## config.mk

```make
export PLATFORM = asap7
export DESIGN_NAME = dds_dac_spi
export DESIGN_NICKNAME = d
export VERILOG_FILES = /design/src/rtl/dds_dac_spi.sv
export SDC_FILE = /design/constraint.sdc
export NUM_CORES = 1
export LEC_CHECK = 0
export BUFFER_PORTS_ARGS = -buffer_cell BUFx2_ASAP7_75t_R
export CORE_UTILIZATION = 45
export CORNER = TC
export DETAILED_ROUTE_END_ITERATION = 6
export GPL_ROUTABILITY_DRIVEN = 1
export PLACE_DENSITY = 0.74
export SLEW_MARGIN = 20
export SYNTH_ARGS = -nofsm -noshare
export SYNTH_HDL_FRONTEND = slang
export SYNTH_SLANG_ARGS = --single-unit
```

## constraint.sdc

```tcl
# times in ps, capacitances in fF
create_clock -name clk -period 730 [get_ports clk]
set_input_delay 36.5 -clock clk [delete_from_list [all_inputs] [get_ports clk]]
set_output_delay 36.5 -clock clk [all_outputs]
set_load 1 [all_outputs]
```

## src/rtl/dds_dac_spi.sv

```systemverilog
// Serialises wave-ROM samples MSB-first to a TLC5615-style SPI DAC, with one pending-sample slot.
// Optional build macro DDS_DAC_SIGN_EN: treat samples as two's complement and convert to offset binary.
//
// state | meaning
// IDLE  | CS_N high, waiting for a pending or incoming sample
// SETUP | CS_N low, SCLK low, first bit on DIN for CLK_DIV cycles
// SHIFT | SCLK high/low phases, one bit per period, final low phase is CS hold
// GAP   | CS_N high for CS_GAP cycles before returning to IDLE
module dds_dac_spi #(
    parameter int DATA_W   = 10,
    parameter int PAD_BITS = 2,
    parameter int CLK_DIV  = 4,
    parameter int CS_GAP   = 2
) (
    input  logic              clk,
    input  logic              rst_n,
    input  logic [DATA_W-1:0] sample_in,
    input  logic              sample_valid,
    output logic              dac_cs_n,
    output logic              dac_sclk,
    output logic              dac_din,
    output logic              busy,
    output logic              overrun
);

    localparam int N     = DATA_W + PAD_BITS;
    localparam int MAXC  = (CLK_DIV > CS_GAP) ? CLK_DIV : CS_GAP;
    localparam int CNT_W = (MAXC > 1) ? $clog2(MAXC) : 1;
    localparam int BIT_W = $clog2(N);

    localparam logic [CNT_W-1:0] DIV_LD = CNT_W'(CLK_DIV - 1);
    localparam logic [CNT_W-1:0] GAP_LD = CNT_W'(CS_GAP - 1);
    localparam logic [BIT_W-1:0] BIT_LD = BIT_W'(N - 1);

    typedef enum logic [1:0] {
        IDLE  = 2'd0,
        SETUP = 2'd1,
        SHIFT = 2'd2,
        GAP   = 2'd3
    } state_t;

    state_t            state_q;
    logic [N-1:0]      shift_q;
    logic [N-1:0]      frame_d;
    logic [CNT_W-1:0]  div_q;
    logic [BIT_W-1:0]  bit_q;
    logic [DATA_W-1:0] pend_q;
    logic              pend_full_q;
    logic              cs_n_q;
    logic              sclk_q;
    logic              din_q;
    logic              busy_q;
    logic              overrun_q;

    function automatic logic [N-1:0] to_frame(input logic [DATA_W-1:0] s);
        logic [DATA_W-1:0] v;
        v = s;
`ifdef DDS_DAC_SIGN_EN
        v[DATA_W-1] = ~v[DATA_W-1];
`endif
        return N'(v) << PAD_BITS;
    endfunction

    // The pending slot has priority over a fresh sample when leaving IDLE.
    always_comb begin
        frame_d = to_frame(pend_full_q ? pend_q : sample_in);
    end

    always_ff @(posedge clk or negedge rst_n) begin
        if (!rst_n) begin
            state_q     <= IDLE;
            shift_q     <= '0;
            div_q       <= '0;
            bit_q       <= '0;
            pend_q      <= '0;
            pend_full_q <= 1'b0;
            cs_n_q      <= 1'b1;
            sclk_q      <= 1'b0;
            din_q       <= 1'b0;
            busy_q      <= 1'b0;
            overrun_q   <= 1'b0;
        end else begin
            overrun_q <= 1'b0;

            if (state_q != IDLE && sample_valid) begin
                pend_q      <= sample_in;
                pend_full_q <= 1'b1;
                if (pend_full_q) begin
                    overrun_q <= 1'b1;
                end
            end

            case (state_q)
                IDLE: begin
                    if (pend_full_q || sample_valid) begin
                        shift_q <= frame_d;
                        din_q   <= frame_d[N-1];
                        cs_n_q  <= 1'b0;
                        sclk_q  <= 1'b0;
                        busy_q  <= 1'b1;
                        div_q   <= DIV_LD;
                        bit_q   <= BIT_LD;
                        state_q <= SETUP;
                        if (pend_full_q) begin
                            pend_full_q <= sample_valid;
                            pend_q      <= sample_in;
                        end
                    end
                end

                SETUP: begin
                    if (div_q == '0) begin
                        sclk_q  <= 1'b1;
                        div_q   <= DIV_LD;
                        state_q <= SHIFT;
                    end else begin
                        div_q <= div_q - CNT_W'(1);
                    end
                end

                SHIFT: begin
                    if (div_q != '0) begin
                        div_q <= div_q - CNT_W'(1);
                    end else if (sclk_q) begin
                        sclk_q <= 1'b0;
                        div_q  <= DIV_LD;
                        // Last bit: drive 0 through the CS hold phase.
                        if (bit_q == '0) begin
                            din_q <= 1'b0;
                        end else begin
                            shift_q <= shift_q << 1;
                            din_q   <= shift_q[N-2];
                        end
                    end else if (bit_q == '0) begin
                        cs_n_q  <= 1'b1;
                        div_q   <= GAP_LD;
                        state_q <= GAP;
                    end else begin
                        bit_q  <= bit_q - BIT_W'(1);
                        sclk_q <= 1'b1;
                        div_q  <= DIV_LD;
                    end
                end

                GAP: begin
                    if (div_q == '0) begin
                        busy_q  <= 1'b0;
                        state_q <= IDLE;
                    end else begin
                        div_q <= div_q - CNT_W'(1);
                    end
                end

                default: begin
                    state_q <= IDLE;
                    cs_n_q  <= 1'b1;
                    sclk_q  <= 1'b0;
                    din_q   <= 1'b0;
                    busy_q  <= 1'b0;
                end
            endcase
        end
    end

    assign dac_cs_n = cs_n_q;
    assign dac_sclk = sclk_q;
    assign dac_din  = din_q;
    assign busy     = busy_q;
    assign overrun  = overrun_q;

endmodule

```

==> results.sh, run 1 <==
export IMPL_end_kind="flip-flop"
export IMPL_synth_area_sq_um=26.51
export IMPL_cts_tree="done"
export IMPL_die_w_microns=9.674
export IMPL_yosys_top_cells_area="DFFASRHQNx1 (47%), AO21x1 (9.9%), NOR2x1 (7.9%), AO221x1 (4.4%), INVx1 (3.6%)"
export IMPL_fin_ws_ps=379.6
export IMPL_peakVddDrop_mv=0.7268
export IMPL_drc=0
export IMPL_yosys_warnings=1
export IMPL_core_sq_um=57.56
export IMPL_ys_seq_area_frac=0.4719
export IMPL_n_fill_cell=301
export IMPL_hold_viol=0
export IMPL_synth_cells=185
export IMPL_fin_tns_setup_ps=0
export IMPL_fin_nets=245
export IMPL_drtIter0Drc=60
export IMPL_wire_per_inst_microns=1.529
export IMPL_grt_pass1_wl_microns=737
export IMPL_setup_violations=0
export IMPL_startpoint_type="flip-flop"
export IMPL_grt_max_degree=34
export IMPL_setup_worst_path_class="flip-flop to flip-flop"
export IMPL_period_minus_slack_ps=350.4
export IMPL_m4_length_microns=40
export IMPL_num_rows=28
export IMPL_crit_slowest_cell="DFFASRHQNx1"
export IMPL_synth_async_sr_flop_share=1.000
export IMPL_synth_cell_types=28
export IMPL_slew_viol_final=0
export IMPL_period_share=0.4799
export IMPL_synth_most_common_cell="DFFASRHQNx1"
export IMPL_postRouteAntennaNets=0
export IMPL_numCtsBuffers=5
export IMPL_wl_m3_microns=208
export IMPL_synth_common_cells="DFFASRHQNx1 (33), AO21x1 (30), NOR2x1 (24)"
export IMPL_grt_pass1_vias=1619
export IMPL_grt_use_m3=0.1146
export IMPL_rsz0062_at_grt="false"
export IMPL_clkSlewWorstSetupHoldPaths_ps=31
export IMPL_min_path_type="input port to flip-flop"
export IMPL_htree_levels=2
export IMPL_place_inst=278
export IMPL_outcome="finished, final reports clean"
export IMPL_leakage_nw=21.97
export IMPL_yosys_area_top_type="DFFASRHQNx1"
export IMPL_critPathTopFamily="compound AO/OA/AOI/OAI gates"
export IMPL_path_cells="AOI21x1, OA22x2, NAND2x2, AO32x1"
export IMPL_arrival_ps=385
export IMPL_avgViaCountPerCell=6.329
export IMPL_grtUsagem4=0.02207
export IMPL_cp_required_ps=765
export IMPL_avgSynthCellArea_sq_um=0.1433
export IMPL_crit_path_max_fanout=23
export IMPL_cp_num_buf_inv=0
export IMPL_cap_violations=0
export IMPL_start_util=0.4605
export IMPL_drive_gt1_frac=0.2146
export IMPL_yosysTopAreaCellShare=0.4719
export IMPL_relSlewSlack=0.4074
export IMPL_place_hpwl_microns=325
export IMPL_powerDensity_nw_per_um2=2790
export IMPL_area_growth_pct=16.17
export IMPL_die_area_sq_um=93.59
export IMPL_grt_util_m2=0.1540
export IMPL_max_stage_delay_ps=142
export IMPL_portBuffers=17
export IMPL_clockBufferDepth=2
export IMPL_dr_total_vias=1829
export IMPL_wl_microns=442
export IMPL_drtPass1Iterations=4
export IMPL_wl_m2_microns=178
export IMPL_diodes=0
export IMPL_worst_pin_slew_ps=189.6
export IMPL_grt_usage=0.06306
export IMPL_post_place_ws_ps=384.6
export IMPL_grt_busiest_layer="M2"
export IMPL_cts_resized=0
export IMPL_synth_seq_cells=33
export IMPL_io_pins=18
export IMPL_synth_main_ff_cell="DFFASRHQNx1"
export IMPL_grt_overflow_total=0
export IMPL_fmax_mhz=2854
export IMPL_gp_congestion=0.5285
export IMPL_clockRootBuffer="BUFx2"
export IMPL_stdcell_count=289
export IMPL_die_y_microns=9.674
export IMPL_cts_sinks=33
export IMPL_fin_worst_skew_ps=5.136
export IMPL_clkLatencyLatePin_ps=52
[metrics by stage]
stage               instance area [sq um]    power, W  hold WS, ps    util
global route                        30.79  0.00008856      0.09261  0.5350
floorplan                           27.91  0.00004456        9.832       -
detailed placement                  29.66  0.00004741        58.68  0.5152
CTS                                 30.65  0.00008641       0.3218  0.5324
finish                              30.79  0.00008591        3.113  0.5350
global placement                    29.66  0.00004734        59.32  0.5152
[registers in the layout, summed over array words and instances, names as in the netlist]
name / flops
bit_q: 4
busy: 1
dac_cs_n: 1
dac_din: 1
dac_sclk: 1
div_q: 2
overrun: 1
pend_full_q: 1
pend_q: 10
shift_q: 9
state_q: 2
[cell type report]
type	count	area (sq um)	share of cell area
Sequential cell	33	12.51	0.4062
Tap cell	56	1.633	0.05303
Multi-Input combinational cell	117	11.87	0.3854
Tie cell	33	1.443	0.04687
Timing Repair Buffer	20	1.458	0.04735
Inverter	22	0.9623	0.03125
Clock buffer	8	0.9185	0.02983
[kinds of logic after synthesis]
kind of cell | count (synthesis) | share of synthesized area
other | 1 | 0.001650
adders and majority gates | 1 | 0.004950
xor gates and xnor gates | 1 | 0.006051
buffers and inverters | 34 | 0.07866
AOI/OAI and AO/OA | 66 | 0.2679
DFF | 33 | 0.4719
and+or+nand+nor | 49 | 0.1689
[metal layers]
layer  up-vias  share of wire
M6           0              0
M3          98           0.47
M5           0          0.034
M2        1015           0.40
M4          14          0.090
M7           -              0
M1         702              -
[cells in the final DEF, fill, tap and decap left out]
| master | Yosys | routed |
|---|---|---|
| AOI22x1 | 1 | 1 |
| AND2x2 | 3 | 3 |
| MAJx2 | 1 | 1 |
| OA21x2 | 7 | 7 |
| INVx1 | 22 | 22 |
| NOR2x1 | 24 | 24 |
| AOI21x1 | 4 | 4 |
| AO32x1 | 8 | 8 |
| NAND2x1 | 8 | 8 |
| XNOR2x2 | 1 | 1 |
| AO21x1 | 30 | 30 |
| AOI211x1 | 1 | 1 |
| OAI21x1 | 1 | 1 |
| BUFx2 | 7 | 25 |
| BUFx8 | 0 | 2 |
| OR2x2 | 2 | 2 |
| TIEHIx1 | 1 | 33 |
| NAND2x2 | 2 | 2 |
| OA22x2 | 1 | 1 |
| AND3x1 | 4 | 4 |
| AO22x2 | 1 | 1 |
| AO221x1 | 8 | 8 |
| AND5x1 | 1 | 1 |
| OA211x2 | 4 | 4 |
| BUFx10 | 0 | 1 |
| OR3x1 | 2 | 2 |
| AND4x1 | 3 | 3 |
| DFFASRHQNx1 | 33 | 33 |
[final timing paths]
path	start	end	cells after the start	slack, ps
worst max-delay path	pend_full_q$_DFF_PN0_	shift_q[4]$_DFFE_PN0P_	4	380
worst min-delay path	sample_in[4]	pend_q[4]$_DFF_PN0_	2	3
worst max register to register	pend_full_q$_DFF_PN0_	shift_q[4]$_DFFE_PN0P_	4	380
worst min register to register	dac_cs_n$_DFFE_PN1P_	dac_cs_n$_DFFE_PN1P_	1	57
max in group asynchronous	rst_n	dac_cs_n$_DFFE_PN1P_	1	658
min in group asynchronous	rst_n	shift_q[5]$_DFFE_PN0P_	1	4
[where the power goes]
group	internal [W]	switching (W)
Combinational	0.00000325	0.00000472
Sequential	0.0000372	0.00000132
Clock	0.0000218	0.0000177
[timing repair]
| item | 4_1_cts | 5_1_grt |
|---|---|---|
| setup buffers | 0 | 0 |
| hold buffers | 1 | 2 |
| hold endpoints to repair | 1 | 2 |
(Power assumes the default switching activity.)
==> inputs of run 2 (changes only) <==
- ABC_AREA: not set -> 1
- PLACE_DENSITY: 0.74 -> 0.76
- clock period: 730 -> 320 ps (I/O delays scaled with it)
==> run 2 against run 1 <==
  * Clock skew grew 0.050 ps
  * Largest cell class is now multi-input gates
  * The run now ends with negative hold slack unresolved
  * Non-clock buffer count grew 26
  * Clock-buffer cell count fell by 1
  * Power rose to 11 times the previous value
  * Fmax rose by 18%
  * Highest routed layer unchanged
==> results.sh, run 2 <==
export IMPL_period_share=0.9302
export IMPL_grt_max_degree=34
export IMPL_top_layer_used="M5"
export IMPL_powerDensity_nw_per_um2=22970
export IMPL_startpoint_type="flip-flop"
export IMPL_area_growth_pct=19.51
export IMPL_leakage_nw=24.16
export IMPL_start_util=0.4626
export IMPL_drc=0
export IMPL_peakVddDrop_mv=4.916
export IMPL_yosys_warnings=1
export IMPL_place_hpwl_microns=380.9
export IMPL_worst_hold_slack_ps=-2.609
export IMPL_reg_top3="pend_q: 10 flops, shift_q: 9 flops, bit_q: 4 flops"
export IMPL_violations="negative hold slack"
export IMPL_wl_m3_microns=255
export IMPL_fin_tns_setup_ps=0
export IMPL_drtIter0Drc=38
export IMPL_clockRootBuffer="BUFx2"
export IMPL_cts_tree="done"
export IMPL_cts_sinks=33
export IMPL_clockBufferDepth=2
export IMPL_ys_seq_area_frac=0.3786
export IMPL_synth_async_sr_flop_share=1.000
export IMPL_core_sq_um=71.41
export IMPL_htree_levels=2
export IMPL_cp_required_ps=353
export IMPL_diodes=0
export IMPL_outcome="complete, but fails checks"
export IMPL_regMostFlops="pend_q"
export IMPL_die_y_microns=10.57
export IMPL_fin_nets=323
export IMPL_wl_m2_microns=198
export IMPL_period_minus_slack_ps=297.7
export IMPL_grt_pass1_vias=2042
export IMPL_drive_gt1_frac=0.3087
export IMPL_synth_seq_cells=33
export IMPL_worst_pin_slew_ps=158.6
export IMPL_io_pins=18
export IMPL_setup_worst_path_class="flip-flop to flip-flop"
export IMPL_final_cell_mix="BUFx2 (45), DFFASRHQNx1 (33), TIEHIx1 (33)"
export IMPL_yosys_top_cells_area="DFFASRHQNx1 (38%), NOR2x1 (7.7%), AOI21x1 (7.4%), NAND3x1 (7.3%), OAI21x1 (7.1%)"
export IMPL_setup_worst_path_start="state_q[1]$_DFFE_PN0P_"
export IMPL_largest_reg_flops=10
export IMPL_synth_common_cells="DFFASRHQNx1 (33), NOR2x1 (29), INVx1 (27)"
export IMPL_synth_area_sq_um=33.04
export IMPL_die_w_microns=10.57
export IMPL_synth_main_ff_cell="DFFASRHQNx1"
export IMPL_portBuffers=17
export IMPL_grt_usage=0.06155
export IMPL_num_rows=31
export IMPL_clkLatencyLatePin_ps=52
export IMPL_wl_microns=504
export IMPL_slew_viol_final=0
export IMPL_relSlewSlack=0.5045
export IMPL_gp_congestion=0.5272
export IMPL_setup_violations=0
export IMPL_min_path_type="input port to asynchronous set/reset pin"
export IMPL_synth_cells=234
export IMPL_post_cts_setup_buffer_count=0
export IMPL_clkSlewWorstSetupHoldPaths_ps=31
export IMPL_yosysTopAreaCellShare=0.3786
export IMPL_fin_worst_skew_ps=5.187
export IMPL_arrival_ps=331
export IMPL_avgSynthCellArea_sq_um=0.1412
export IMPL_m4_length_microns=35
export IMPL_drtPass1Iterations=2
export IMPL_synth_most_common_cell="DFFASRHQNx1"
export IMPL_grt_pass1_wl_microns=899
export IMPL_grt_overflow_total=0
export IMPL_dr_total_vias=2146
export IMPL_fmax_mhz=3360
export IMPL_synth_cell_types=26
export IMPL_wire_per_inst_microns=1.351
export IMPL_hold_viol=4
export IMPL_rsz0062_at_grt="false"
export IMPL_numCtsBuffers=5
export IMPL_die_area_sq_um=111.7
export IMPL_crit_path_max_fanout=21
export IMPL_avgViaCountPerCell=5.753
export IMPL_r2r_start="state_q[1]$_DFFE_PN0P_"
export IMPL_yosys_area_top_type="DFFASRHQNx1"
export IMPL_postRouteAntennaNets=0
export IMPL_layout_commonest_cell="BUFx2"
export IMPL_cap_violations=0
export IMPL_end_kind="flip-flop"
-- run 2: what timing repair did --
action,in CTS,in global routing
hold endpoints to repair,44,1
hold buffers,21,1
setup endpoints to repair,0,0
resized for setup,0,0
-- run 2: final timing paths --
kind | to | slack, ps | cells past startpoint
worst max-delay path | bit_q[2]$_DFFE_PN0P_ | 22 | 7
worst min-delay path | busy$_DFFE_PN0P_ | -3 | 2
worst max register to register | bit_q[2]$_DFFE_PN0P_ | 22 | 7
worst min register to register | dac_cs_n$_DFFE_PN1P_ | 57 | 1
max in group asynchronous | dac_cs_n$_DFFE_PN1P_ | 257 | 2
min in group clk | pend_q[7]$_DFF_PN0_ | 3 | 3
-- run 2: cells by family (layout without fill, tap and decap cells) --
logic type,count (synthesis),count (layout),share of synthesized area
other,1,33,0.001324
AND/OR/NAND/NOR,97,97,0.3323
adder cells (fa/ha/maj),1,1,0.003972
buffers and inverters,41,86,0.07635
AO/OA/AOI/OAI,61,61,0.2074
flip-flops,33,33,0.3786
-- run 2: layout make-up --
type | count | area [sq um]
fillers | 361 | 31.93
multi-input cells | 159 | 17.96
flip-flops and latches | 33 | 12.51
repair buffers | 46 | 3.572
well taps | 62 | 1.808
inverters | 32 | 1.502
tie cells | 33 | 1.443
clock buffers | 7 | 0.6124
clock inverters | 1 | 0.07290
-- run 2: where the power goes --
group          switching (W)  internal, W
clock              0.0000417    0.0000306
sequential         0.0000471     0.000207
combinational       0.000368     0.000212
-- run 2: layer usage --
| metal | vias up | track usage |
|---|---|---|
| M1 | 861 | - |
| M2 | 1185 | 0.1421 |
| M3 | 85 | 0.1217 |
| M4 | 15 | 0.01789 |
| M5 | 0 | 0.01824 |
| M6 | 0 | 0 |
| M7 | - | 0 |
-- run 2: critical path: stages (launching register included) --
cell	delay, ps
DFFASRHQNx1	99
INVx3	27
NAND2x2	17
BUFx6f	32
INVx1	40
OA21x2	32
NAND3x1	12
NAND2x1	15
-- run 2: stage by stage --
stage | total power [W] | cell area [sq um] | instances | worst slack (ps) | utilization
floorplan | 0.0007841 | 34.44 | 266 | 74.47 | -
global placement | 0.0008303 | 37.19 | 343 | 34.26 | 0.5208
detailed placement | 0.0008383 | 37.19 | 343 | 28.75 | 0.5208
CTS | 0.0009125 | 39.41 | 372 | 24.74 | 0.5519
global route | 0.0009480 | 39.48 | 373 | 12.06 | 0.5529
finish | 0.0009071 | 39.48 | 373 | 22.34 | 0.5529
